This run uses the IHP SG13G2 PDK with a modified .lib file. The gates' delay, capacitance and power values were changed, so the results differ from those of the original IHP SG13G2. The other PDK files (.lef, .gds, wire RC) are unchanged.

### src/rtl/keypad_scan_if.sv
// Keypad scan controller bus: matrix drive/sense plus the key FIFO consumer handshake.
// master = controller side, slave = keypad/consumer side.
interface keypad_scan_if;
    logic [3:0] col_out;
    logic [3:0] row_in;
    logic [3:0] key_code;
    logic       key_valid;
    logic       key_ready;
    logic       key_held;
    logic [2:0] fifo_count;
    logic       overflow;

    modport master (
        output col_out, key_code, key_valid, key_held, fifo_count, overflow,
        input  row_in, key_ready
    );

    modport slave (
        input  col_out, key_code, key_valid, key_held, fifo_count, overflow,
        output row_in, key_ready
    );
endinterface

### src/rtl/keypad_scan_ctrl.sv
// 4x4 matrix keypad scanner: column scan, whole-scan debounce FSM, 4-deep key FIFO.
// Optional feature macro: KEYPAD_AUTOREPEAT_EN (re-push a held key every REPEAT_SCANS scans).
module keypad_scan_ctrl #(
    parameter int SCAN_CYCLES    = 125_000,
    parameter int DEBOUNCE_SCANS = 4,
    parameter int REPEAT_SCANS   = 250
) (
    input logic           clk,
    input logic           rst,
    keypad_scan_if.master bus
);
    localparam int DW_W = (SCAN_CYCLES > 1) ? $clog2(SCAN_CYCLES) : 1;
    localparam int DB_W = $clog2(DEBOUNCE_SCANS + 1);

    typedef enum logic [1:0] {IDLE, CONFIRM, PRESSED, RELEASE} state_t;

    // Hex code printed on the key at row r, column c.
    function automatic logic [3:0] key_map(input logic [1:0] r, input logic [1:0] c);
        case ({r, c})
            4'h0: key_map = 4'h1;  4'h1: key_map = 4'h2;  4'h2: key_map = 4'h3;  4'h3: key_map = 4'hA;
            4'h4: key_map = 4'h4;  4'h5: key_map = 4'h5;  4'h6: key_map = 4'h6;  4'h7: key_map = 4'hB;
            4'h8: key_map = 4'h7;  4'h9: key_map = 4'h8;  4'hA: key_map = 4'h9;  4'hB: key_map = 4'hC;
            4'hC: key_map = 4'h0;  4'hD: key_map = 4'hF;  4'hE: key_map = 4'hE;  default: key_map = 4'hD;
        endcase
    endfunction

    logic [3:0]      row_meta, row_sync;
    logic [DW_W-1:0] dwell_cnt;
    logic [1:0]      col_idx;
    logic            dwell_last, eval;
    logic [1:0]      hit_cnt;          // 0, 1, or 2 meaning "two or more" so far this scan
    logic [3:0]      hit_code;
    logic [2:0]      cur_cnt, tot_cnt;
    logic [1:0]      cur_row;
    logic [3:0]      scan_code;
    logic            res_none, res_key;

    state_t          state, state_nx;
    logic [3:0]      cand, cand_nx;
    logic [DB_W-1:0] cnt, cnt_nx;
    logic            push;

`ifdef KEYPAD_AUTOREPEAT_EN
    localparam int RP_W = $clog2(REPEAT_SCANS + 1);
    logic [RP_W-1:0] rep_cnt, rep_nx;
`else
    // Repeat interval has no meaning without auto-repeat; this empty guard only names it.
    if (REPEAT_SCANS < 1) begin : g_repeat_unused
    end
`endif

    logic [3:0] fifo_mem [0:3];
    logic [1:0] wr_ptr, rd_ptr;
    logic [2:0] count;
    logic       pop, full, do_push, ovf;

    // Two-flop synchroniser for the asynchronous row sense lines (idle = pulled high).
    always_ff @(posedge clk or posedge rst) begin
        if (rst) begin
            row_meta <= '1;
            row_sync <= '1;
        end else begin
            row_meta <= bus.row_in;
            row_sync <= row_meta;
        end
    end

    assign dwell_last  = (dwell_cnt == DW_W'(SCAN_CYCLES - 1));
    assign eval        = dwell_last && (col_idx == 2'd3);
    assign bus.col_out = ~(4'b0001 << col_idx);

    // Column dwell timer and column pointer; one column low at a time.
    always_ff @(posedge clk or posedge rst) begin
        if (rst) begin
            dwell_cnt <= '0;
            col_idx   <= '0;
        end else if (dwell_last) begin
            dwell_cnt <= '0;
            col_idx   <= col_idx + 2'd1;
        end else begin
            dwell_cnt <= dwell_cnt + DW_W'(1);
        end
    end

    // Count low rows in the current column and fold them into the whole-scan tally.
    // NOTE: every combinational output gets a default before any branch so no latch is inferred.
    always_comb begin
        cur_cnt = '0;
        cur_row = '0;
        for (int r = 0; r < 4; r++) begin
            if (!row_sync[r]) begin
                cur_cnt = cur_cnt + 3'd1;
                cur_row = 2'(r);
            end
        end
        tot_cnt   = cur_cnt + 3'(hit_cnt);
        scan_code = (hit_cnt == 2'd1) ? hit_code : key_map(cur_row, col_idx);
        res_none  = eval && (tot_cnt == 3'd0);
        res_key   = eval && (tot_cnt == 3'd1);
    end

    // Per-scan intersection tally; cleared once column 3 has been evaluated.
    always_ff @(posedge clk or posedge rst) begin
        if (rst) begin
            hit_cnt  <= '0;
            hit_code <= '0;
        end else if (dwell_last) begin
            if (col_idx == 2'd3) begin
                hit_cnt  <= '0;
                hit_code <= '0;
            end else begin
                hit_cnt  <= (tot_cnt >= 3'd2) ? 2'd2 : tot_cnt[1:0];
                hit_code <= scan_code;
            end
        end
    end

    // Debounce state, candidate key and scan counters.
    always_ff @(posedge clk or posedge rst) begin
        if (rst) begin
            state   <= IDLE;
            cand    <= '0;
            cnt     <= '0;
`ifdef KEYPAD_AUTOREPEAT_EN
            rep_cnt <= '0;
`endif
        end else begin
            state   <= state_nx;
            cand    <= cand_nx;
            cnt     <= cnt_nx;
`ifdef KEYPAD_AUTOREPEAT_EN
            rep_cnt <= rep_nx;
`endif
        end
    end

    // Debounce decisions, taken only on the scan-result evaluation cycle.
    always_comb begin
        state_nx = state;
        cand_nx  = cand;
        cnt_nx   = cnt;
        push     = 1'b0;
`ifdef KEYPAD_AUTOREPEAT_EN
        rep_nx   = rep_cnt;
`endif
        if (eval) begin
            case (state)
                IDLE: begin
                    if (res_key) begin
                        state_nx = CONFIRM;
                        cand_nx  = scan_code;
                        cnt_nx   = DB_W'(1);
                    end
                end
                CONFIRM: begin
                    if (res_key && (scan_code == cand)) begin
                        if (cnt >= DB_W'(DEBOUNCE_SCANS - 1)) begin
                            push     = 1'b1;
                            state_nx = PRESSED;
`ifdef KEYPAD_AUTOREPEAT_EN
                            rep_nx   = '0;
`endif
                        end else begin
                            cnt_nx = cnt + DB_W'(1);
                        end
                    end else if (res_key) begin
                        cand_nx = scan_code;
                        cnt_nx  = DB_W'(1);
                    end else begin
                        state_nx = IDLE;
                    end
                end
                PRESSED: begin
                    if (res_none) begin
                        state_nx = RELEASE;
                        cnt_nx   = DB_W'(1);
                    end
`ifdef KEYPAD_AUTOREPEAT_EN
                    else if (res_key && (scan_code == cand)) begin
                        if (rep_cnt >= RP_W'(REPEAT_SCANS - 1)) begin
                            push   = 1'b1;
                            rep_nx = '0;
                        end else begin
                            rep_nx = rep_cnt + RP_W'(1);
                        end
                    end else begin
                        rep_nx = '0;
                    end
`endif
                end
                RELEASE: begin
                    if (res_none) begin
                        if (cnt >= DB_W'(DEBOUNCE_SCANS - 1)) state_nx = IDLE;
                        else                                   cnt_nx   = cnt + DB_W'(1);
                    end else begin
                        state_nx = PRESSED;
`ifdef KEYPAD_AUTOREPEAT_EN
                        rep_nx   = '0;
`endif
                    end
                end
                default: state_nx = IDLE;
            endcase
        end
    end

    assign full    = (count == 3'd4);
    assign pop     = (count != 3'd0) && bus.key_ready;
    assign do_push = push && (!full || pop);

    // Key storage write port.
    // NOTE: storage is not reset; key_code is forced to 0 while empty so stale entries never show.
    always_ff @(posedge clk) begin
        if (do_push) fifo_mem[wr_ptr] <= cand;
    end

    // FIFO pointers, fill level and sticky overflow flag.
    always_ff @(posedge clk or posedge rst) begin
        if (rst) begin
            wr_ptr <= '0;
            rd_ptr <= '0;
            count  <= '0;
            ovf    <= 1'b0;
        end else begin
            if (do_push) wr_ptr <= wr_ptr + 2'd1;
            if (pop)     rd_ptr <= rd_ptr + 2'd1;
            if (do_push && !pop)      count <= count + 3'd1;
            else if (pop && !do_push) count <= count - 3'd1;
            if (push && full && !pop) ovf <= 1'b1;
        end
    end

    assign bus.key_valid  = (count != 3'd0);
    assign bus.key_code   = (count != 3'd0) ? fifo_mem[rd_ptr] : 4'h0;
    assign bus.fifo_count = count;
    assign bus.overflow   = ovf;
    assign bus.key_held   = (state == PRESSED) || (state == RELEASE);

endmodule

### src/flat_wrapper.sv
// flat-port wrapper written by rule: the top's interface ports become plain ports
module keypad_scan_ctrl_flat 
#(
    parameter int SCAN_CYCLES    = 125_000,
    parameter int DEBOUNCE_SCANS = 4,
    parameter int REPEAT_SCANS   = 250
)
  (clk, rst, bus_col_out, bus_key_code, bus_key_valid, bus_key_held, bus_fifo_count, bus_overflow, bus_row_in, bus_key_ready);
  keypad_scan_if bus_i ();
  input logic clk;
  input logic rst;
  output wire logic [$bits(bus_i.col_out)-1:0] bus_col_out;
  output wire logic [$bits(bus_i.key_code)-1:0] bus_key_code;
  output wire logic [$bits(bus_i.key_valid)-1:0] bus_key_valid;
  output wire logic [$bits(bus_i.key_held)-1:0] bus_key_held;
  output wire logic [$bits(bus_i.fifo_count)-1:0] bus_fifo_count;
  output wire logic [$bits(bus_i.overflow)-1:0] bus_overflow;
  input wire logic [$bits(bus_i.row_in)-1:0] bus_row_in;
  input wire logic [$bits(bus_i.key_ready)-1:0] bus_key_ready;
  assign bus_col_out = bus_i.col_out;
  assign bus_key_code = bus_i.key_code;
  assign bus_key_valid = bus_i.key_valid;
  assign bus_key_held = bus_i.key_held;
  assign bus_fifo_count = bus_i.fifo_count;
  assign bus_overflow = bus_i.overflow;
  assign bus_i.row_in = bus_row_in;
  assign bus_i.key_ready = bus_key_ready;
  keypad_scan_ctrl #(.SCAN_CYCLES(SCAN_CYCLES), .DEBOUNCE_SCANS(DEBOUNCE_SCANS), .REPEAT_SCANS(REPEAT_SCANS)) u_core (.clk(clk), .rst(rst), .bus(bus_i));
endmodule
### config.mk
export PLATFORM = ihp-sg13g2
export DESIGN_NAME = keypad_scan_ctrl_flat
export DESIGN_NICKNAME = d
export VERILOG_FILES = /design/src/rtl/keypad_scan_if.sv /design/src/rtl/keypad_scan_ctrl.sv /design/src/flat_wrapper.sv
export SDC_FILE = /design/constraint.sdc
export NUM_CORES = 1
export LEC_CHECK = 0
export ABC_CLOCK_PERIOD_IN_PS = 3600
export BUFFER_PORTS_ARGS = -buffer_cell sg13g2_buf_2
export CAP_MARGIN = 5
export CORE_MARGIN = 24
export CORE_UTILIZATION = 40
export CTS_BUF_LIST = sg13g2_buf_8
export DETAILED_ROUTE_END_ITERATION = 6
export GPL_TIMING_DRIVEN = 1
export HOLD_SLACK_MARGIN = 0.12
export LIB_FILES = /design/modified/sg13g2_stdcell_typ_1p20V_25C.lib
export MAX_ROUTING_LAYER = Metal4
export PLACE_DENSITY_LB_ADDON = 0.3
export SYNTH_ARGS = -nofsm -noshare
export SYNTH_HDL_FRONTEND = slang
export SYNTH_SLANG_ARGS = --single-unit
### constraint.sdc
create_clock -name clk -period 3.6 [get_ports clk]
set_clock_uncertainty 0.2 [all_clocks]
set_input_delay 0.54 -clock clk [delete_from_list [all_inputs] [get_ports clk]]
set_output_delay 0.54 -clock clk [all_outputs]
set_load 0.02 [all_outputs]
### ihp-sg13g2_excerpts/config.mk
# Excerpt of ihp-sg13g2/config.mk
# The design's config.mk overrides what is set with ?=.
export DONT_USE_CELLS += \
sg13g2_lgcp_1 \
sg13g2_sighold \
sg13g2_slgcp_1 \
sg13g2_dfrbp_2
export MIN_ROUTING_LAYER    ?= Metal2
export MAX_ROUTING_LAYER    ?= Metal5
### ihp-sg13g2_excerpts/tech.lef
# Excerpt of ihp-sg13g2/lef/sg13g2_tech.lef
LAYER Metal2
  TYPE ROUTING ;
  DIRECTION VERTICAL ;
  PITCH 0.48 ;
  WIDTH 0.20 ;
END Metal2
LAYER Metal3
  TYPE ROUTING ;
  DIRECTION HORIZONTAL ;
  PITCH 0.42 ;
  WIDTH 0.20 ;
END Metal3
LAYER Metal4
  TYPE ROUTING ;
  DIRECTION VERTICAL ;
  PITCH 0.48 ;
  WIDTH 0.20 ;
END Metal4
LAYER Metal5
  TYPE ROUTING ;
  DIRECTION HORIZONTAL ;
  PITCH 0.42 ;
  WIDTH 0.20 ;
END Metal5
# Excerpt of ihp-sg13g2/lef/sg13g2_stdcell.lef
SITE CoreSite
  CLASS CORE ;
  SIZE 0.48 BY 3.78 ;
END CoreSite
### ihp-sg13g2_excerpts/setRC.tcl
# Excerpt of ihp-sg13g2/setRC.tcl
# Resistance in kohm and capacitance in pF, per um of wire. Final timing uses extracted values instead.
set_layer_rc -layer Metal2 -resistance 2.53519E-03 -capacitance 1.69121E-04
set_layer_rc -layer Metal3 -resistance 1.54329E-03 -capacitance 1.82832E-04
set_layer_rc -layer Metal4 -resistance 6.31424E-04 -capacitance 1.66454E-04
set_layer_rc -layer Metal5 -resistance 6.84051E-04 -capacitance 8.57431E-05
set_wire_rc -signal -resistance 2.07259E-03 -capacitance 1.73072E-04
set_wire_rc -clock -resistance 2.48603E-03 -capacitance 1.44812E-04
### ihp-sg13g2_excerpts/modified/cells.lib
/* modified .lib: these are not the original PDK's values */
/* Excerpt of the modified library that the flow read. Cells: for some kinds of gate, the type with
   the most instances after synthesis of run 1. Some cells of the worst setup path after synthesis
   of run 1 are included. Some of that path's arcs have their delay table, with only the index
   points near the path's slews and loads. Of an arc's conditions, only those that set its delay on
   the path are kept. The other tables are samples, cut to their first index points. Other cells,
   attributes and tables are omitted. */
/* /design/modified/sg13g2_stdcell_typ_1p20V_25C.lib (modified) */
library (sg13g2_stdcell_typ_1p20V_25C) {
  delay_model : table_lookup;
  capacitive_load_unit (1,pf);
  leakage_power_unit : "1pW";
  time_unit : "1ns";
  voltage_unit : "1V";
  nom_voltage : 1.2;
  power_lut_template (POWER_7x7ds1) {
    variable_1 : input_transition_time;
    variable_2 : total_output_net_capacitance;
  }
  lu_table_template (TIMING_DELAY_7x7ds1) {
    variable_1 : input_net_transition;
    variable_2 : total_output_net_capacitance;
  }
  power_lut_template (passive_POWER_7x1ds1) {
    variable_1 : input_transition_time;
  }
  cell (sg13g2_a21oi_1) {
    area : 9.072;
    cell_leakage_power : 152.254;
    pin (Y) {
      direction : "output";
      function : "!((A1*A2)+B1)";
    }
    pin (A1) {
      direction : "input";
      capacitance : 0.00328517;
      rise_capacitance : 0.00325465;
      fall_capacitance : 0.00331569;
    }
    pin (A2) {
      direction : "input";
      capacitance : 0.00332394;
      rise_capacitance : 0.00337444;
      fall_capacitance : 0.00327344;
    }
    pin (B1) {
      direction : "input";
      capacitance : 0.00313734;
      rise_capacitance : 0.00321419;
      fall_capacitance : 0.00306049;
    }
  }
  cell (sg13g2_a221oi_1) {
    area : 14.5152;
    pin (Y) {
      direction : "output";
      function : "!((A1*A2)+(B1*B2)+C1)";
      timing () {
        related_pin : "C1";
        timing_sense : negative_unate;
        timing_type : combinational;
        when : "(!A1 * !A2 * B1 * !B2)";
        cell_rise (TIMING_DELAY_7x7ds1) {
          index_1 ("0.0186, 0.0966");
          index_2 ("0.001, 0.0234");
          values ( \
            "0.0504934, 0.189145", \
            "0.0740637, 0.215949" \
          );
        }
      }
    }
    pin (A1) {
      direction : "input";
      capacitance : 0.00323354;
      rise_capacitance : 0.00320596;
      fall_capacitance : 0.00326112;
    }
    pin (A2) {
      direction : "input";
      capacitance : 0.00327269;
      rise_capacitance : 0.00332533;
      fall_capacitance : 0.00322007;
    }
    pin (B1) {
      direction : "input";
      capacitance : 0.00318774;
      rise_capacitance : 0.00317867;
      fall_capacitance : 0.00319681;
    }
    pin (B2) {
      direction : "input";
      capacitance : 0.00329244;
      rise_capacitance : 0.00336292;
      fall_capacitance : 0.00322197;
    }
    pin (C1) {
      direction : "input";
      capacitance : 0.00311293;
      rise_capacitance : 0.00319737;
      fall_capacitance : 0.00302849;
    }
  }
  cell (sg13g2_and4_1) {
    area : 14.5152;
    cell_leakage_power : 107.855;
    pin (X) {
      direction : "output";
      function : "(A*B*C*D)";
      timing () {
        related_pin : "D";
        timing_sense : positive_unate;
        timing_type : combinational;
        cell_fall (TIMING_DELAY_7x7ds1) {
          index_1 ("0.0966, 0.174");
          index_2 ("0.001, 0.0234");
          values ( \
            "0.0911881, 0.138785", \
            "0.113459, 0.162202" \
          );
        }
      }
    }
    pin (A) {
      direction : "input";
      capacitance : 0.00251196;
      rise_capacitance : 0.00249778;
      fall_capacitance : 0.00252613;
    }
    pin (B) {
      direction : "input";
      capacitance : 0.00264554;
      rise_capacitance : 0.00268208;
      fall_capacitance : 0.00260899;
    }
    pin (C) {
      direction : "input";
      capacitance : 0.00264066;
      rise_capacitance : 0.00268707;
      fall_capacitance : 0.00259425;
    }
    pin (D) {
      direction : "input";
      capacitance : 0.0026491;
      rise_capacitance : 0.00270551;
      fall_capacitance : 0.00259268;
    }
  }
  cell (sg13g2_buf_1) {
    area : 7.2576;
    cell_leakage_power : 125.761;
    pin (X) {
      direction : "output";
      function : "A";
    }
    pin (A) {
      direction : "input";
      capacitance : 0.00178808;
      rise_capacitance : 0.00181126;
      fall_capacitance : 0.0017649;
    }
  }
  cell (sg13g2_buf_8) {
    area : 23.5872;
    pin (X) {
      direction : "output";
      function : "A";
      timing () {
        related_pin : "A";
        timing_sense : positive_unate;
        timing_type : combinational;
        cell_rise (TIMING_DELAY_7x7ds1) {
          index_1 ("0.0186, 0.0966");
          index_2 ("0.001, 0.1872");
          values ( \
            "0.0318461, 0.0733653", \
            "0.0533967, 0.0955861" \
          );
        }
      }
    }
    pin (A) {
      direction : "input";
      capacitance : 0.00676697;
      rise_capacitance : 0.00687999;
      fall_capacitance : 0.00665395;
    }
  }
  cell (sg13g2_dfrbpq_1) {
    area : 48.9888;
    cell_leakage_power : 469.675;
    pin (Q) {
      direction : "output";
      function : "IQ";
      timing () {
        related_pin : "CLK";
        timing_sense : non_unate;
        timing_type : rising_edge;
        cell_rise (TIMING_DELAY_7x7ds1) {
          index_1 ("0.0186, 0.0966");
          index_2 ("0.001, 0.0234");
          values ( \
            "0.121923, 0.172814", \
            "0.151229, 0.202568" \
          );
        }
      }
    }
    pin (CLK) {
      direction : "input";
      capacitance : 0.00293586;
      rise_capacitance : 0.00314751;
      fall_capacitance : 0.00268893;
      internal_power () {
        rise_power (passive_POWER_7x1ds1) {
          index_1 ("0.0186, 0.0966, 0.174");
          values ( \
            "0.013919, 0.0134322, 0.0134655" \
          );
        }
      }
    }
    pin (D) {
      direction : "input";
      capacitance : 0.0015048;
      rise_capacitance : 0.0014941;
      fall_capacitance : 0.0015155;
    }
    pin (RESET_B) {
      direction : "input";
      capacitance : 0.00539186;
      rise_capacitance : 0.00540239;
      fall_capacitance : 0.00538308;
    }
    ff (IQ,IQN) {
      clear : "RESET_B'";
      clocked_on : "CLK";
      next_state : "D";
    }
  }
  cell (sg13g2_inv_1) {
    area : 5.4432;
    cell_leakage_power : 51.0326;
    pin (Y) {
      direction : "output";
      function : "!(A)";
      timing () {
        related_pin : "A";
        timing_sense : negative_unate;
        timing_type : combinational;
        cell_rise (TIMING_DELAY_7x7ds1) {
          index_1 ("0.0186, 0.0966, 0.174");
          index_2 ("0.001, 0.0234, 0.039");
          values ( \
            "0.0117219, 0.0483912, 0.0730381", \
            "0.022705, 0.072606, 0.0982349", \
            "0.0281918, 0.0917871, 0.120405" \
          );
        }
      }
    }
    pin (A) {
      direction : "input";
      capacitance : 0.00335492;
      rise_capacitance : 0.00341546;
      fall_capacitance : 0.00329438;
    }
  }
  cell (sg13g2_mux2_1) {
    area : 18.144;
    cell_leakage_power : 298.07;
    pin (X) {
      direction : "output";
      function : "(!S*A0)+(S*A1)";
      timing () {
        related_pin : "S";
        timing_sense : negative_unate;
        timing_type : combinational;
        when : "(A0 * !A1)";
        cell_rise (TIMING_DELAY_7x7ds1) {
          index_1 ("0.0186, 0.0966, 0.174");
          index_2 ("0.001, 0.0234");
          values ( \
            "0.0589366, 0.09425", \
            "0.0759201, 0.111287", \
            "0.0864822, 0.121835" \
          );
        }
      }
      internal_power () {
        related_pin : "S";
        rise_power (POWER_7x7ds1) {
          index_1 ("0.0186, 0.0966");
          index_2 ("0.001, 0.0234, 0.039");
          values ( \
            "0.00971214, 0.0101194, 0.0101488", \
            "0.00961441, 0.010001, 0.0100635" \
          );
        }
      }
    }
    pin (A0) {
      direction : "input";
      capacitance : 0.00228005;
      rise_capacitance : 0.00231487;
      fall_capacitance : 0.00224523;
    }
    pin (A1) {
      direction : "input";
      capacitance : 0.00236538;
      rise_capacitance : 0.00240006;
      fall_capacitance : 0.0023307;
    }
    pin (S) {
      direction : "input";
      capacitance : 0.00414125;
      rise_capacitance : 0.0041792;
      fall_capacitance : 0.0041033;
    }
  }
  cell (sg13g2_nand2_1) {
    area : 7.2576;
    cell_leakage_power : 86.9328;
    pin (Y) {
      direction : "output";
      function : "!(A*B)";
    }
    pin (A) {
      direction : "input";
      capacitance : 0.00308795;
      rise_capacitance : 0.00313257;
      fall_capacitance : 0.00304332;
    }
    pin (B) {
      direction : "input";
      capacitance : 0.00318659;
      rise_capacitance : 0.00331275;
      fall_capacitance : 0.00306041;
    }
  }
  cell (sg13g2_nand2b_1) {
    area : 9.072;
    pin (Y) {
      direction : "output";
      function : "!(!A_N*B)";
      timing () {
        related_pin : "B";
        timing_sense : negative_unate;
        timing_type : combinational;
        cell_fall (TIMING_DELAY_7x7ds1) {
          index_1 ("0.0186, 0.0966, 0.174");
          index_2 ("0.001, 0.0234, 0.039");
          values ( \
            "0.0299058, 0.10468, 0.155205", \
            "0.0483236, 0.132693, 0.183949", \
            "0.0595865, 0.157076, 0.210887" \
          );
        }
      }
    }
    pin (A_N) {
      direction : "input";
      capacitance : 0.00239913;
      rise_capacitance : 0.00243115;
      fall_capacitance : 0.00236712;
    }
    pin (B) {
      direction : "input";
      capacitance : 0.00323715;
      rise_capacitance : 0.00336377;
      fall_capacitance : 0.00311053;
    }
  }
  cell (sg13g2_nor2_1) {
    area : 7.2576;
    cell_leakage_power : 82.9235;
    pin (Y) {
      direction : "output";
      function : "!(A+B)";
      timing () {
        related_pin : "A";
        timing_sense : negative_unate;
        timing_type : combinational;
        cell_rise (TIMING_DELAY_7x7ds1) {
          index_1 ("0.0186, 0.0966, 0.174");
          index_2 ("0.001, 0.0234, 0.039");
          values ( \
            "0.0234908, 0.0968335, 0.14711", \
            "0.0367419, 0.114262, 0.164708", \
            "0.0439421, 0.12947, 0.180559" \
          );
        }
      }
    }
    pin (A) {
      direction : "input";
      capacitance : 0.00349678;
      rise_capacitance : 0.00346401;
      fall_capacitance : 0.00352956;
    }
    pin (B) {
      direction : "input";
      capacitance : 0.00335692;
      rise_capacitance : 0.00344169;
      fall_capacitance : 0.00327214;
    }
  }
  cell (sg13g2_o21ai_1) {
    area : 9.072;
    cell_leakage_power : 160.833;
    pin (Y) {
      direction : "output";
      function : "!((A1+A2)*B1)";
      timing () {
        related_pin : "A1";
        timing_sense : negative_unate;
        timing_type : combinational;
        cell_rise (TIMING_DELAY_7x7ds1) {
          index_1 ("0.0186, 0.0966");
          index_2 ("0.001, 0.0234");
          values ( \
            "0.046789, 0.156539", \
            "0.0667438, 0.179222" \
          );
        }
      }
    }
    pin (A1) {
      direction : "input";
      capacitance : 0.00323669;
      rise_capacitance : 0.00332561;
      fall_capacitance : 0.00314776;
    }
    pin (A2) {
      direction : "input";
      capacitance : 0.00320698;
      rise_capacitance : 0.00338644;
      fall_capacitance : 0.00302751;
    }
    pin (B1) {
      direction : "input";
      capacitance : 0.00308124;
      rise_capacitance : 0.00316764;
      fall_capacitance : 0.00299485;
    }
  }
  cell (sg13g2_or4_1) {
    area : 14.5152;
    cell_leakage_power : 152.654;
    pin (X) {
      direction : "output";
      function : "(A+B+C+D)";
      timing () {
        related_pin : "B";
        timing_sense : positive_unate;
        timing_type : combinational;
        cell_fall (TIMING_DELAY_7x7ds1) {
          index_1 ("0.0966, 0.174, 0.3294");
          index_2 ("0.001, 0.0234");
          values ( \
            "0.124711, 0.176965", \
            "0.136594, 0.189214", \
            "0.155032, 0.209419" \
          );
        }
      }
    }
    pin (A) {
      direction : "input";
      capacitance : 0.00212204;
      rise_capacitance : 0.00213284;
      fall_capacitance : 0.00211124;
    }
    pin (B) {
      direction : "input";
      capacitance : 0.00204766;
      rise_capacitance : 0.00207645;
      fall_capacitance : 0.00201889;
    }
    pin (C) {
      direction : "input";
      capacitance : 0.0020208;
      rise_capacitance : 0.0020626;
      fall_capacitance : 0.001979;
    }
    pin (D) {
      direction : "input";
      capacitance : 0.00195348;
      rise_capacitance : 0.00203899;
      fall_capacitance : 0.00186797;
    }
  }
  cell (sg13g2_tiehi) {
    area : 7.2576;
    cell_leakage_power : 84.7765;
    pin (L_HI) {
      direction : "output";
      function : "1";
    }
  }
  cell (sg13g2_xnor2_1) {
    area : 14.5152;
    cell_leakage_power : 196.715;
    pin (Y) {
      direction : "output";
      function : "!(A^B)";
      internal_power () {
        related_pin : "B";
        rise_power (POWER_7x7ds1) {
          index_1 ("0.0186, 0.0966");
          index_2 ("0.001, 0.0234, 0.039");
          values ( \
            "0.00803421, 0.00800082, 0.00781854", \
            "0.00769364, 0.00785287, 0.00781418" \
          );
        }
      }
    }
    pin (A) {
      direction : "input";
      capacitance : 0.00618397;
      rise_capacitance : 0.00622048;
      fall_capacitance : 0.00614746;
    }
    pin (B) {
      direction : "input";
      capacitance : 0.00559714;
      rise_capacitance : 0.00562057;
      fall_capacitance : 0.00557371;
    }
  }
  cell (sg13g2_xor2_1) {
    area : 14.5152;
    pin (X) {
      direction : "output";
      function : "(A^B)";
      timing () {
        related_pin : "B";
        timing_sense : non_unate;
        timing_type : combinational;
        cell_fall (TIMING_DELAY_7x7ds1) {
          index_1 ("0.174, 0.3294");
          index_2 ("0.0234, 0.039, 0.0648");
          values ( \
            "0.162043, 0.2139, 0.295205", \
            "0.206509, 0.266911, 0.355144" \
          );
        }
      }
    }
    pin (A) {
      direction : "input";
      capacitance : 0.0063198;
      rise_capacitance : 0.00639502;
      fall_capacitance : 0.00624457;
    }
    pin (B) {
      direction : "input";
      capacitance : 0.00564917;
      rise_capacitance : 0.00573845;
      fall_capacitance : 0.0055599;
    }
  }
}
Results with the modified .lib:
## Yosys cells after proc, flatten, opt, wreduce, memory -nomap -nowiden

Memories as Yosys holds them, arrays and structs flattened.
Cells that the tools add are included.

- Add/sub/neg operators: 11
- Magnitude comparators: 2
- Equal/unequal tests: 16
- Shift-type cells: 1
- Multiplexer cells: 38
- Bitwise operators: 1
- Reductions and logical operators: 23

Operator list:

| kind | number |
|---|---|
| two-way mux 3 bit | 10 |
| two-way mux 2 bit | 11 |
| two-way mux 4 bit | 5 |
| adder 17 x 1 -> 17 bit (second input constant) | 1 |
| == test 17 bit (second input constant) | 1 |
| two-way mux 17 bit | 1 |
| adder 3 x 1 -> 3 bit (second input constant) | 4 |
| one-hot mux 3 bit (4 select lines) | 1 |
| logical AND 1 bit | 10 |
| != test 3 bit (second input constant) | 3 |
| two-way mux 1 bit | 8 |
| one-hot mux 2 bit (4 select lines) | 1 |
| one-hot mux 4 bit (2 select lines) | 1 |
| adder 2 x 1 -> 2 bit (second input constant) | 3 |
| == test 2 bit (second input constant) | 3 |
| >= comparator 3 x 2 -> 1 bit (second input constant) | 2 |
| != test 2 x 1 -> 1 bit (second input constant) | 3 |
| AND reduction 3 bit | 2 |
| AND reduction 6 bit | 1 |
| == test 2 x 1 -> 1 bit (second input constant) | 2 |
| == test 4 bit | 1 |
| NOT 4 bit | 1 |
| nonzero test 2 bit | 2 |
| left shift 1 x 2 -> 4 bit (first input constant) | 1 |
| other kinds (11) | 14 |

- Bits in registers: 50
- Bits in writable memories: 16
- Bits in read-only memories: 64
- Input bits: 7
- Output and inout port bits: 14
- Memories kept: 2

Memories:

| name | words | width | rd ports | clocked after memory_dff | wr ports | RTL line | text |
|---|---|---|---|---|---|---|---|
| (no name shown) | 16 | 4 | 1 | 0 | 0 | keypad_scan_ctrl.sv:19 | `case ({r, c})` |
| u_core.fifo_mem | 4 | 4 | 1 | 0 | 1 | keypad_scan_ctrl.sv:52 | `logic [3:0] fifo_mem [0:3];` |

## Depth between registers and ports, before layout

Gate-level depths: netlist of run 1.

- Word-level depth: 19
- Mapped depth: 13
- Mapped depth without buffers: 8

## Least setup slack after synthesis of run 1

OpenSTA, ideal clock, no wires.

- Path kind: register to register
- Start: reg u_core.col_idx[0]
- End: mem u_core.fifo_mem[1][0]
- Arrival: 1,101 ps
- Required time: 3,311 ps
- Slack: 2,210 ps
- Stages on the path, launching flop included: 11
- Period minus slack after synthesis: 1,390 ps
- Cells stage by stage: dfrbpq_1 > buf_8 > nand2b_1 > and4_1 > a221oi_1 > xor2_1 > or4_1 > buf_8 > or4_1 > buf_2 > mux2_1

- Word-level cells in the longest chain between the ends: 10
- Elaborated cells between the ends (all ways): 13
- Classes of those cells: 2 x eq/ne; 6 x mux; 4 x reduce/logical; 1 x memory

Ends and longest elaborated chain:

| element | RTL line | text |
|---|---|---|
| start: declaration | keypad_scan_ctrl.sv:29 | `logic [1:0] col_idx;` |
| start signal: assignment | keypad_scan_ctrl.sv:79 | `col_idx <= col_idx + 2'd1;` |
| memory read (16 x 4 bit) / == test 2 bit (equally long branches) | -- |  |
| two-way mux 4 bit / logical AND 1 bit (equally long branches) | keypad_scan_ctrl.sv:97, keypad_scan_ctrl.sv:69 |  |
| == test 4 bit / logical AND 1 bit (equally long branches) | keypad_scan_ctrl.sv:156, keypad_scan_ctrl.sv:99 |  |
| logical AND 1 bit | keypad_scan_ctrl.sv:156 | `if (res_key && (scan_code == cand)) begin` |
| two-way mux 1 bit | keypad_scan_ctrl.sv:156 |  |
| two-way mux 1 bit | keypad_scan_ctrl.sv:147 | `case (state)` |
| two-way mux 1 bit (*) | keypad_scan_ctrl.sv:146 | `if (eval) begin` |
| logical AND 1 bit (*) | keypad_scan_ctrl.sv:209 | `assign do_push = push && (!full \|\| pop);` |
| two-way mux 1 bit (*) | keypad_scan_ctrl.sv:214 | `if (do_push) fifo_mem[wr_ptr] <= cand;` |
| two-way mux 1 bit (not written as such) (*) | keypad_scan_ctrl.sv:214 |  |
| end: declaration | keypad_scan_ctrl.sv:52 |  |

Mark *: on every way between the ends. The rest lies on a longest branch, timed or not.

## Final worst setup path of run 1

- Start: reg u_core.hit_cnt[1]
- End: reg u_core.wr_ptr[1]

- Word-level cells in the longest chain between the ends: 8
- Elaborated cells between the ends (all ways): 11
- Classes of those cells: 1 x add/sub; 3 x eq/ne; 4 x mux; 3 x reduce/logical

Ends and longest elaborated chain:

| element | RTL line | text |
|---|---|---|
| start: declaration | keypad_scan_ctrl.sv:31 | `logic [1:0] hit_cnt; // 0, 1, or 2 meaning "two or more" so far this scan` |
| start signal: assignment | keypad_scan_ctrl.sv:112 | `hit_cnt <= (tot_cnt >= 3'd2) ? 2'd2 : tot_cnt[1:0];` |
| adder 3 x 2 -> 3 bit / == test 2 x 1 -> 1 bit (equally long branches) | keypad_scan_ctrl.sv:96, keypad_scan_ctrl.sv:97 |  |
| == test 3 x 1 -> 1 bit / two-way mux 4 bit (equally long branches) | keypad_scan_ctrl.sv:99, keypad_scan_ctrl.sv:97 |  |
| logical AND 1 bit / == test 4 bit (equally long branches) | keypad_scan_ctrl.sv:99, keypad_scan_ctrl.sv:156 |  |
| logical AND 1 bit (*) | keypad_scan_ctrl.sv:156 |  |
| two-way mux 1 bit (*) | keypad_scan_ctrl.sv:156 |  |
| two-way mux 1 bit (*) | keypad_scan_ctrl.sv:147 |  |
| two-way mux 1 bit (*) | keypad_scan_ctrl.sv:146 |  |
| logical AND 1 bit (*) | keypad_scan_ctrl.sv:209 |  |
| end signal: assignment | keypad_scan_ctrl.sv:225 | `if (do_push) wr_ptr <= wr_ptr + 2'd1;` |
| end: declaration | keypad_scan_ctrl.sv:53 | `logic [1:0] wr_ptr, rd_ptr;` |

Marks and branches as above.
A chain may end at the register's enable or synchronous reset.

## The excerpt's cells in the synthesized netlist of run 1

Cells by type:

| cell | number | area of all instances (µm²) |
|---|---|---|
| dfrbpq_1 | 66 | 3,233.3 |
| inv_1 | 25 | 136.1 |
| nor2_1 | 24 | 174.2 |
| nand2_1 | 23 | 166.9 |
| mux2_1 | 22 | 399.2 |
| o21ai_1 | 21 | 190.5 |
| xnor2_1 | 18 | 261.3 |
| a21oi_1 | 17 | 154.2 |
| buf_1 | 15 | 108.9 |
| and4_1 | 11 | 159.7 |
| or4_1 | 10 | 145.2 |
| a221oi_1 | 8 | 116.1 |
| xor2_1 | 8 | 116.1 |
| nand2b_1 | 7 | 63.5 |
| buf_8 | 4 | 94.3 |
| tiehi | 1 | 7.3 |
| other types (20) | 98 | 1,121.3 |
| total | 378 | 6,647.9 |

## Worst setup path after synthesis of run 1, arc by arc

OpenSTA, ideal clock, no wires.

- Path kind: register to register
- Launch clock arrival: 0.0000 ns

Arcs:

| cell | timing arc | edge in and out | slew at the input (ns) | fanout | output load (pF) | arc delay (ns) |
|---|---|---|---|---|---|---|
| dfrbpq_1 | CLK to Q | rise to rise | 0.0000 | 4 | 0.0196 | 0.1572 |
| buf_8 | A to X | rise to rise | 0.0692 | 10 | 0.0406 | 0.0548 |
| nand2b_1 | B to Y | rise to fall | 0.0203 | 2 | 0.0226 | 0.1026 |
| and4_1 | D to X | fall to fall | 0.1101 | 1 | 0.0030 | 0.0994 |
| a221oi_1 | C1 to Y | fall to rise | 0.0205 | 3 | 0.0114 | 0.1153 |
| xor2_1 | B to X | rise to fall | 0.1745 | 9 | 0.0300 | 0.1840 |
| or4_1 | B to X | fall to fall | 0.1548 | 1 | 0.0066 | 0.1469 |
| buf_8 | A to X | fall to fall | 0.0326 | 7 | 0.0222 | 0.0440 |
| or4_1 | D to X | fall to fall | 0.0139 | 1 | 0.0020 | 0.0859 |
| buf_2 | A to X | fall to fall | 0.0234 | 5 | 0.0194 | 0.0502 |
| mux2_1 | S to X | fall to rise | 0.0242 | 1 | 0.0015 | 0.0609 |

- Arrival: 1.1012 ns
- Required time: 3.3114 ns
- Slack: 2.2103 ns

Results with the modified .lib:
==> flow_summary.toml, run 1 <==
[status]
outcome = "finished, violations left"
violations = "max-fanout violations"

[die]
die_h_um = 177
tap_cells = 0
start_util_pct = 41.4
rows = 33
die_width_um = 177
io_pins = 21
fp.dieArea_sq_um = 31300
coreArea_sq_um = 16000

[layout]
nFillCells = 903
layout.nets = 515
final_common_cell = "dlygate4sd3_1"
postLayoutCoreUtil_pct = 53.8
finalNonFillerCells = 520
layout-drive-gt1-share_pct = 8.27
antenna_cells = 0
multiInputGateArea_sq_um = 2980
area_delta_synth_final_pct = 29.8
layout.cells.most_common_list = "dlygate4sd3_1, dfrbpq_1, inv_1"
seqCellArea_sq_um = 3230

[sta]
finalHoldViolCount = 0
worst_slew_pin_slew_ps = 394
relSlewSlack_pct = 84.3
drv_fanout = 1
final.setup.tns_ps = 0
post-route-min-period_ps = 1760
setup_violations = 0
timing.fmax_mhz = 569
drv_slew = 0
fin_crit_sh_pct = 48.8
rsz0062_at_grt = "no"
whs_ps = 120

[global_route]
antenna_found_initial = 0
grt_overflow = 0
grt_pass1_vias = 3229
grt_pass1_wl_mm = 20.8
track_usage_pct = 7.96
grt_max_degree = 17

[detailed_routing]
metal4_length_um = 227
wl_metal2_mm = 7.28
dr.pass1.iters = 4
route.detailed.drc = 0
wl_metal3_mm = 4.94
vias = 3098
drtIter0Drc = 152
antenna_left = 0
routedWlPerCell_um = 23.9
vias_per_cell = 5.96
drt-total-wl_mm = 12.4

[setup_path]
worstSetupEndpointType = "flop"
r2r_cells = 10
crit_type = "flop to flop"
crit_buf_inv = 4
max_stage_delay_ps = 240
reg2reg_to = "u_core.wr_ptr[1]$_DFFE_PP0P_"
crit_slowest_cell = "a221oi_1"
cp_max_fo = 8
r2r_start = "u_core.hit_cnt[1]$_DFFE_PP0P_"
path_cells = "dlygate4sd3_1, inv_1, a221oi_1, a221oi_1, xor2_1, buf_1, nor4_1, and4_1, o21ai_1, dlygate4sd3_1"
startpoint_type = "flop"
worstPathArrival_ps = 1580
cp_top_family = "buffers and inverters"
reg2reg_slack_ps = 1840
worstPathRequired_ps = 3420

[synthesis]
synthCells = 378
synth_compound_area_share_pct = 7.86
yosysWarningCount = 1
synth_top_flop_cell = "dfrbpq_1"
synth_comb_area_leader = "simple AND/OR/NAND/NOR gates"
yosysUniqueCellTypes = 36
ys_ff_latch = 66
synthSimpleGateAreaFrac_pct = 22.9
syn_area_sq_um = 6650
synthMuxAreaShare_pct = 8.30
syn_avg_cell_area_sq_um = 17.6
seq_area_frac_synth_pct = 48.6
synth_xor_area_share_pct = 5.68

[power]
p_switching_w = 0.000255
p_per_area_nw_per_um2 = 212
irDropWorstVdd_mv = 2.36
clkPwrFrac_pct = 28.3
p_total_w = 0.00183
p_int_w = 0.00158
combPwrFrac_pct = 3.0
leakage_nw = 714
switching_share_pct = 13.9
p_seq_share_pct = 68.7

[place]
gp_congestion = 0.602
dp_hpwl_mm = 8.17
dpl.cell_count = 407
io_buffers = 20

[clocking]
insertion_delay_ps = 110
cts_made_buffers = 17
cts_root_buf = "buf_8"
htree_levels = 4
clock_path_buffers = 2
clk_pin_slew_ps = 20
cts.sinks = 66
cts_tree = "built"

[hold_path]
hp-start = "u_core.dwell_cnt[11]$_DFF_PP0_"
hold_depth = 3
worstHoldPathType = "flop to flop"
hold_path_end = "u_core.dwell_cnt[13]$_DFF_PP0_"

[flow_run]
max-cap-violations = 0
## metrics by stage
stage                     area (sq um)  setup WS [ps]
final                             8630           1840
after global routing              8630           1720
after CTS                         8630           1840
after detailed placement          6810           2070
after global placement            6810           2090
after floorplan                   6760           2200
## sequential cells by signal, indices dropped and copies added, names as in the netlist
name and flops:
u_core.bus.fifo_count 3, u_core.bus.overflow 1, u_core.cand 4, u_core.cnt 3, u_core.col_idx 2, u_core.dwell_cnt 17, u_core.fifo_mem 16, u_core.hit_cnt 2
u_core.hit_code 4, u_core.rd_ptr 2, u_core.row_meta 4, u_core.row_sync 4, u_core.state 2, u_core.wr_ptr 2
## cells by family (layout without fill, tap and decap cells)
| family | Yosys count | count (layout) |
|---|---|---|
| flip-flops | 66 | 66 |
| AO/OA/AOI/OAI | 51 | 51 |
| other | 1 | 16 |
| AND/OR/NAND/NOR | 154 | 154 |
| buffers and inverters | 54 | 181 |
| multiplexers | 26 | 26 |
| XOR/XNOR | 26 | 26 |
## per-layer routing
layer	part of all wire, %	track usage (%)
Metal5	0	-
Metal4	1.8	0
Metal3	40	8.23
Metal2	58	15.6
## layout make-up
cell class,instances,share of cell area [%]
multi-input combinational,257,34.5
inverter,26,1.70
tie,16,1.35
clock buffer,17,4.65
timing repair buffer,124,19.5
sequential,66,37.5
clock inverter,14,0.883
## repair_timing
| item | CTS | global route |
|---|---|---|
| setup buffers | 0 | 0 |
| setup endpoints to repair | 0 | 0 |
| hold buffers | 82 | 0 |
| hold endpoints to repair | 58 | 0 |
| gates resized for setup | 0 | 0 |
## worst register-to-register path: stages, from the launching register on
cell and delay, ps:
dfrbpq_1 180, dlygate4sd3_1 230, inv_1 30, a221oi_1 60, a221oi_1 240, xor2_1 90, buf_1 90, nor4_1 140
and4_1 150, o21ai_1 40, dlygate4sd3_1 210
## power groups by stage
| stage | Combinational [W] | Sequential [W] | Clock (W) |
|---|---|---|---|
| after floorplan | 0.0000433 | 0.00126 | 0 |
| after detailed placement | 0.0000496 | 0.00126 | 0 |
| final | 0.0000554 | 0.00126 | 0.000518 |
| after global placement | 0.0000487 | 0.00126 | 0 |
| after CTS | 0.0000547 | 0.00126 | 0.000523 |
| after global routing | 0.0000604 | 0.00126 | 0.000566 |
## cells in the mapped netlist (11+ instances only)
library cell   n  share of area [%]
nor4_1        11                1.8
buf_1         15                1.6
nand2_1       23                2.5
dfrbpq_1      66                 49
and4_1        11                2.4
xnor2_1       18                3.9
inv_1         25                2.0
a21oi_1       17                2.3
mux2_1        22                6.0
nand3_1       15                2.0
nor2_1        24                2.6
o21ai_1       21                2.9
## how the worst max path moves through the flow
stage,startpoint,end,cells after the start
after global placement,u_core.col_idx[1]$_DFFE_PP0P_,u_core.fifo_mem[1][1]$_DFFE_PP_,8
after detailed placement,u_core.col_idx[1]$_DFFE_PP0P_,u_core.fifo_mem[3][0]$_DFFE_PP_,8
after CTS,u_core.hit_cnt[1]$_DFFE_PP0P_,u_core.wr_ptr[1]$_DFFE_PP0P_,10
after global routing,u_core.hit_cnt[1]$_DFFE_PP0P_,u_core.wr_ptr[1]$_DFFE_PP0P_,10
after floorplan,rst,u_core.bus.fifo_count[0]$_DFFE_PP0P_,1
final,u_core.hit_cnt[1]$_DFFE_PP0P_,u_core.wr_ptr[1]$_DFFE_PP0P_,10
Note: power is estimated with default switching activity, not from simulation.
==> inputs of run 2 (changes only) <==
Settings changed: ABC_AREA set to 1, ABC_CLOCK_PERIOD_IN_PS 3600 to 1800.
Clock period 3.6 ns to 1.8 ns, I/O delays scaled along.
Results with the modified .lib:
==> flow_summary.toml, run 2 <==
[status]
outcome = "finished, violations left"
violations = "max-fanout violations"

[global_route]
track_usage_pct = 7.61
grt_pass1_wl_mm = 19.8
antenna_found_initial = 0
metal2_usage_pct = 14.7
grt_use_metal4_pct = 0
use_metal3_pct = 8.06
grt_overflow = 0
grt_max_degree = 17
grt_busiest_layer = "Metal2"
grt_pass1_vias = 3371

[die]
rows = 33
fp.dieArea_sq_um = 30900
tap_cells = 0
die_h_um = 176
start_util_pct = 41.1
coreArea_sq_um = 15900
io_pins = 21
die_width_um = 176

[layout]
final_common_cell = "inv_1"
layout-drive-gt1-share_pct = 13.8
antenna_cells = 0
regMostFlops = "u_core.dwell_cnt"
area_delta_synth_final_pct = 38.8
finalNonFillerCells = 650
layout.cells.most_common_list = "inv_1, nor2_1, dlygate4sd3_1"
largest_register_ffs = 17
top_regs = "u_core.dwell_cnt: 17 flops, u_core.fifo_mem: 16 flops"
nFillCells = 850
layout.nets = 645

[clocking]
cts_tree = "built"
insertion_delay_ps = 110
clock_path_buffers = 2
cts_root_buf = "buf_8"
cts.sinks = 66
cts_made_buffers = 17
clk_pin_slew_ps = 10
htree_levels = 4

[hold_path]
hp-start = "u_core.dwell_cnt[1]$_DFF_PP0_"
worstHoldPathType = "flop to flop"
hold_path_end = "u_core.dwell_cnt[3]$_DFF_PP0_"
hold_depth = 5

[setup_path]
worstSetupEndpointType = "flop"
startpoint_type = "flop"
reg2reg_slack_ps = 90
worstPathArrival_ps = 1530
crit_buf_inv = 8
cp_top_family = "buffers and inverters"
r2r_cells = 21
crit_slowest_cell = "dlygate4sd3_1"
crit_type = "flop to flop"
cpMostUsedCell = "nor2_2"
r2r_start = "u_core.dwell_cnt[3]$_DFF_PP0_"
reg2reg_to = "u_core.fifo_mem[3][0]$_DFFE_PP_"
path_cells = "dlygate4sd3_1, inv_1, nand4_1, nor3_2, nand2_2, nor2_2, inv_1, nor2b_2, inv_2, nor2_2, nand2_2, nor2_2, nand2_2, nor2_2, inv_2, nor3_2, buf_2, nor2_1, a21oi_2, dlygate4sd3_1, inv_1"
worstPathRequired_ps = 1620
max_stage_delay_ps = 230
cp_max_fo = 5

[place]
io_buffers = 20
dpl.cell_count = 511
gp_congestion = 0.593
dp_hpwl_mm = 7.60
pre_cts_slack_ps = 396

[detailed_routing]
vias = 3340
drtIter0Drc = 188
route.detailed.drc = 0
routedWlPerCell_um = 18.5
vias_per_cell = 5.14
drt-total-wl_mm = 12.0
dr.pass1.iters = 4
antenna_left = 0

[synthesis]
yosysUniqueCellTypes = 26
syn_avg_cell_area_sq_um = 13.9
syn_area_sq_um = 6520
synth_top_area_cell = "dfrbpq_1"
yosysWarningCount = 1
yosysTopAreaCellShare_pct = 49.6
synth_top_flop_cell = "dfrbpq_1"
seq_area_frac_synth_pct = 49.6
yosysMostFrequentCell = "inv_1"
ys_ff_latch = 66
synthCells = 469
synth_common_cells = "inv_1, nor2_1, dfrbpq_1, a21oi_1, nor3_1"
synth_top_cells_by_area = "dfrbpq_1, nor2_1, inv_1"

[power]
p_switching_w = 0.000801
leakage_nw = 664
p_seq_share_pct = 61.8
p_int_w = 0.00344
p_per_area_nw_per_um2 = 469
combPwrFrac_pct = 14.0
irDropWorstVdd_mv = 7.16
switching_share_pct = 18.9
clkPwrFrac_pct = 24.2

[sta]
drv_slew = 0
timing.fmax_mhz = 585
fin_crit_sh_pct = 95.0
finalHoldViolCount = 0
drv_fanout = 1
setup_ws_ps = 90.6
whs_ps = 115
relSlewSlack_pct = 88.8
final.setup.tns_ps = 0
worst_slew_pin_slew_ps = 280
setup_violations = 0
post-route-min-period_ps = 1710

[flow_run]
max-cap-violations = 0
-- run 2: cell types whose count changed after synthesis, moves of 10 or more --
| cell | change |
|---|---|
| inv_1 | +84 |
| nor2_1 | +79 |
| nor3_1 | +23 |
| mux2_1 | -20 |
| a21oi_1 | +18 |
| o21ai_1 | -15 |
| buf_1 | -12 |
| and4_1 | -11 |
| nand2_2 | +11 |
| or4_1 | -10 |
-- run 2: worst max path at each step --
| stage | start | to | cells after the start |
|---|---|---|---|
| after floorplan | u_core.dwell_cnt[0]$_DFF_PP0_ | u_core.bus.fifo_count[2]$_DFFE_PP0P_ | 19 |
| after global placement | u_core.col_idx[0]$_DFFE_PP0P_ | u_core.bus.fifo_count[2]$_DFFE_PP0P_ | 21 |
| after detailed placement | u_core.col_idx[0]$_DFFE_PP0P_ | u_core.bus.fifo_count[2]$_DFFE_PP0P_ | 21 |
| after CTS | u_core.col_idx[1]$_DFFE_PP0P_ | u_core.fifo_mem[0][1]$_DFFE_PP_ | 20 |
| after global routing | u_core.dwell_cnt[3]$_DFF_PP0_ | u_core.fifo_mem[3][0]$_DFFE_PP_ | 21 |
| final | u_core.dwell_cnt[3]$_DFF_PP0_ | u_core.fifo_mem[3][0]$_DFFE_PP_ | 21 |
-- run 2: routing by layer --
layer,up-vias,wire length [um]
Metal5,-,0
Metal4,0,381
Metal3,77,4810
Metal1,1841,-
Metal2,1422,6820
-- run 2: cell families after synthesis --
group | Yosys count | synth area share [%]
multiplexers | 2 | 0.557
AO/OA/AOI/OAI | 52 | 7.59
flip-flops | 66 | 49.6
other | 1 | 0.111
buffers and inverters | 116 | 9.94
AND/OR/NAND/NOR | 217 | 28.8
XOR/XNOR | 15 | 3.34
-- run 2: area by class of cell --
class | instances | area (sq um) | area share, %
sequential | 66 | 3240 | 35.8
tie | 16 | 116 | 1.28
timing repair buffer | 138 | 1900 | 21.0
multi-input combinational | 286 | 2690 | 29.8
inverter | 113 | 626 | 6.92
clock inverter | 14 | 76.2 | 0.843
clock buffer | 17 | 401 | 4.43
-- run 2: power by group through the flow --
stage | clock network, W | logic [W] | registers [W]
final | 0.00103 | 0.000594 | 0.00262
after global routing | 0.00111 | 0.000656 | 0.00263
after CTS | 0.00105 | 0.000596 | 0.00262
after detailed placement | 0 | 0.000520 | 0.00264
after global placement | 0 | 0.000518 | 0.00264
after floorplan | 0 | 0.000377 | 0.00264
-- run 2: worst register-to-register path: stages, from the launching register on --
cell and delay (ps):
dfrbpq_1 140, dlygate4sd3_1 230, inv_1 40, nand4_1 110, nor3_2 70, nand2_2 60, nor2_2 40, inv_1 30
nor2b_2 30, inv_2 20, nor2_2 30, nand2_2 40, nor2_2 40, nand2_2 50, nor2_2 30, inv_2 30
nor3_2 60, buf_2 70, nor2_1 30, a21oi_2 40, dlygate4sd3_1 210, inv_1 20
-- run 2: per-stage QoR --
| stage | instance area [sq um] | utilization, % | power [W] |
|---|---|---|---|
| final | 9040 | 57.0 | 0.00424 |
| after global routing | 9040 | 57.0 | 0.00440 |
| after global placement | 6860 | 43.2 | 0.00316 |
| after detailed placement | 6860 | 43.2 | 0.00316 |
| after floorplan | 6630 | - | 0.00302 |
| after CTS | 8890 | 56.0 | 0.00427 |
-- run 2: repair_timing --
item / CTS / global route
endpoints found under the hold margin: 66 / 3
resized for setup: 0 / 13
hold buffers: 95 / 3
setup buffers: 0 / 14
endpoints found under the setup margin: 0 / 20
==> inputs of run 3 (changes only) <==
Settings changed: CTS_BUF_LIST sg13g2_buf_8 to unset.
Results with the modified .lib:
==> flow_summary.toml, run 3 (same netlist as run 2, synthesis figures left out) <==
[clocking]
cts_tree = "built"
insertion_delay_ps = 160
clk_pin_slew_ps = 20
clock_path_buffers = 2
cts.sinks = 66
cts_made_buffers = 17
cts_root_buf = "buf_4"
htree_levels = 4

[power]
p_total_w = 0.00445
combPwrFrac_pct = 14.0
p_seq_share_pct = 58.9
irDropWorstVdd_mv = 5.48
switching_share_pct = 18.2
leakage_nw = 657
clkPwrFrac_pct = 27.1
p_int_w = 0.00364
p_per_area_nw_per_um2 = 483
p_switching_w = 0.000809

[global_route]
grt_max_degree = 17
track_usage_pct = 7.76
grt_pass1_wl_mm = 20.1
grt_pass1_vias = 3367
grt_overflow = 0
antenna_found_initial = 0

[die]
coreArea_sq_um = 15900
fp.dieArea_sq_um = 30900
rows = 33
tap_cells = 0
io_pins = 21
die_width_um = 176
start_util_pct = 41.1
die_h_um = 176

[setup_path]
reg2reg_slack_ps = 90
cp_max_fo = 6
worstPathArrival_ps = 1590
crit_type = "flop to flop"
startpoint_type = "flop"
worstSetupEndpointType = "flop"
worstPathRequired_ps = 1670

[detailed_routing]
drt-total-wl_mm = 12.5
routedWlPerCell_um = 19.1
vias_per_cell = 5.23
dr.pass1.iters = 4
antenna_left = 0
vias = 3418
route.detailed.drc = 0
drtIter0Drc = 187

[layout]
largest_register_ffs = 17
nFillCells = 829
layout.cells.most_common_list = "inv_1, nor2_1, dlygate4sd3_1"
area_delta_synth_final_pct = 41.4
top_regs = "u_core.dwell_cnt: 17 flops, u_core.fifo_mem: 16 flops"
multiInputGateArea_sq_um = 2680
final_common_cell = "inv_1"
seqCellArea_sq_um = 3240
regMostFlops = "u_core.dwell_cnt"
layout.nets = 649
antenna_cells = 0
layout-drive-gt1-share_pct = 15.7

[sta]
drv_slew = 0
worst_slew_pin_slew_ps = 284
whs_ps = 115
relSlewSlack_pct = 88.7
post-route-min-period_ps = 1710
final.setup.tns_ps = 0
setup_ws_ps = 85.8
drv_fanout = 1
setup_violations = 0
finalHoldViolCount = 0
timing.fmax_mhz = 583
fin_crit_sh_pct = 95.2

[status]
outcome = "finished, violations left"
violations = "max-fanout violations"

[place]
io_buffers = 20
pre_cts_slack_ps = 396
dp_hpwl_mm = 7.60
gp_congestion = 0.593

[flow_run]
max-cap-violations = 0

[hold_path]
worstHoldPathType = "flop to flop"
==> run 3: cell count changes in the layout (fill, tap and decap cells not counted) <==
cell           delta
dlygate4sd3_1     +4
nor4_2            -1
nor4_1            +1
buf_4            +15
inv_1            -14
buf_8             -1
==> run 3: worst paths after layout <==
| check | start | endpoint | cells past startpoint |
|---|---|---|---|
| min in group asynchronous | rst | u_core.col_idx[1]$_DFFE_PP0P_ | 3 |
| max in group asynchronous | rst | u_core.wr_ptr[1]$_DFFE_PP0P_ | 5 |
| min | u_core.dwell_cnt[1]$_DFF_PP0_ | u_core.dwell_cnt[3]$_DFF_PP0_ | 5 |
| max | u_core.dwell_cnt[3]$_DFF_PP0_ | u_core.fifo_mem[0][0]$_DFFE_PP_ | 21 |
| max reg2reg | u_core.dwell_cnt[3]$_DFF_PP0_ | u_core.fifo_mem[0][0]$_DFFE_PP_ | 21 |
| min reg2reg | u_core.dwell_cnt[1]$_DFF_PP0_ | u_core.dwell_cnt[3]$_DFF_PP0_ | 5 |
==> run 3: power by group through the flow <==
stage	registers [W]	clock network (W)	logic, W
finish	0.00262	0.00121	0.000622
global route	0.00263	0.00130	0.000686
CTS	0.00262	0.00123	0.000621
detailed placement	0.00264	0	0.000520
global placement	0.00264	0	0.000518
floorplan	0.00264	0	0.000377
==> run 3: layout make-up <==
type	instances	share of cell area [%]
Clock buffer	31	6.46
Inverter	113	6.79
Multi-Input combinational cell	286	29.1
Sequential cell	66	35.1
Tie cell	16	1.26
Timing Repair Buffer	142	21.3
==> run 3: routing by layer <==
layer	wire, um	global-route usage [%]	vias up
Metal2	7100	14.9	1479
Metal4	500	0	0
Metal3	4880	8.21	93
Metal1	-	-	1846
Metal5	0	-	-
==> run 3: critical path: stages, from the launching register on <==
cell,delay [ps]
dfrbpq_1,130
dlygate4sd3_1,230
inv_1,40
nand4_1,110
nor3_2,70
nand2_2,60
nor2_2,40
inv_1,30
nor2b_2,30
inv_2,20
nor2_2,30
nand2_2,40
nor2_2,40
nand2_2,50
nor2_2,30
inv_2,30
nor3_2,70
buf_2,70
nor2_1,20
a21oi_1,40
dlygate4sd3_1,210
inv_1,10
==> run 3: stage by stage <==
stage	instance area (sq um)	std cells	utilization, %
2_1_floorplan	6630	484	-
3_3_place_gp	6860	511	43.2
3_5_place_dp	6860	511	43.2
4_1_cts	9070	641	57.2
5_1_grt	9220	654	58.1
6_report	9220	654	58.1
==> run 3: timing repair <==
| item | 4_1_cts | 5_1_grt |
|---|---|---|
| hold endpoints to repair | 71 | 3 |
| hold buffers | 99 | 3 |
| endpoints found under the setup margin | 0 | 19 |
| resized for setup | 0 | 12 |
| setup buffers | 0 | 14 |
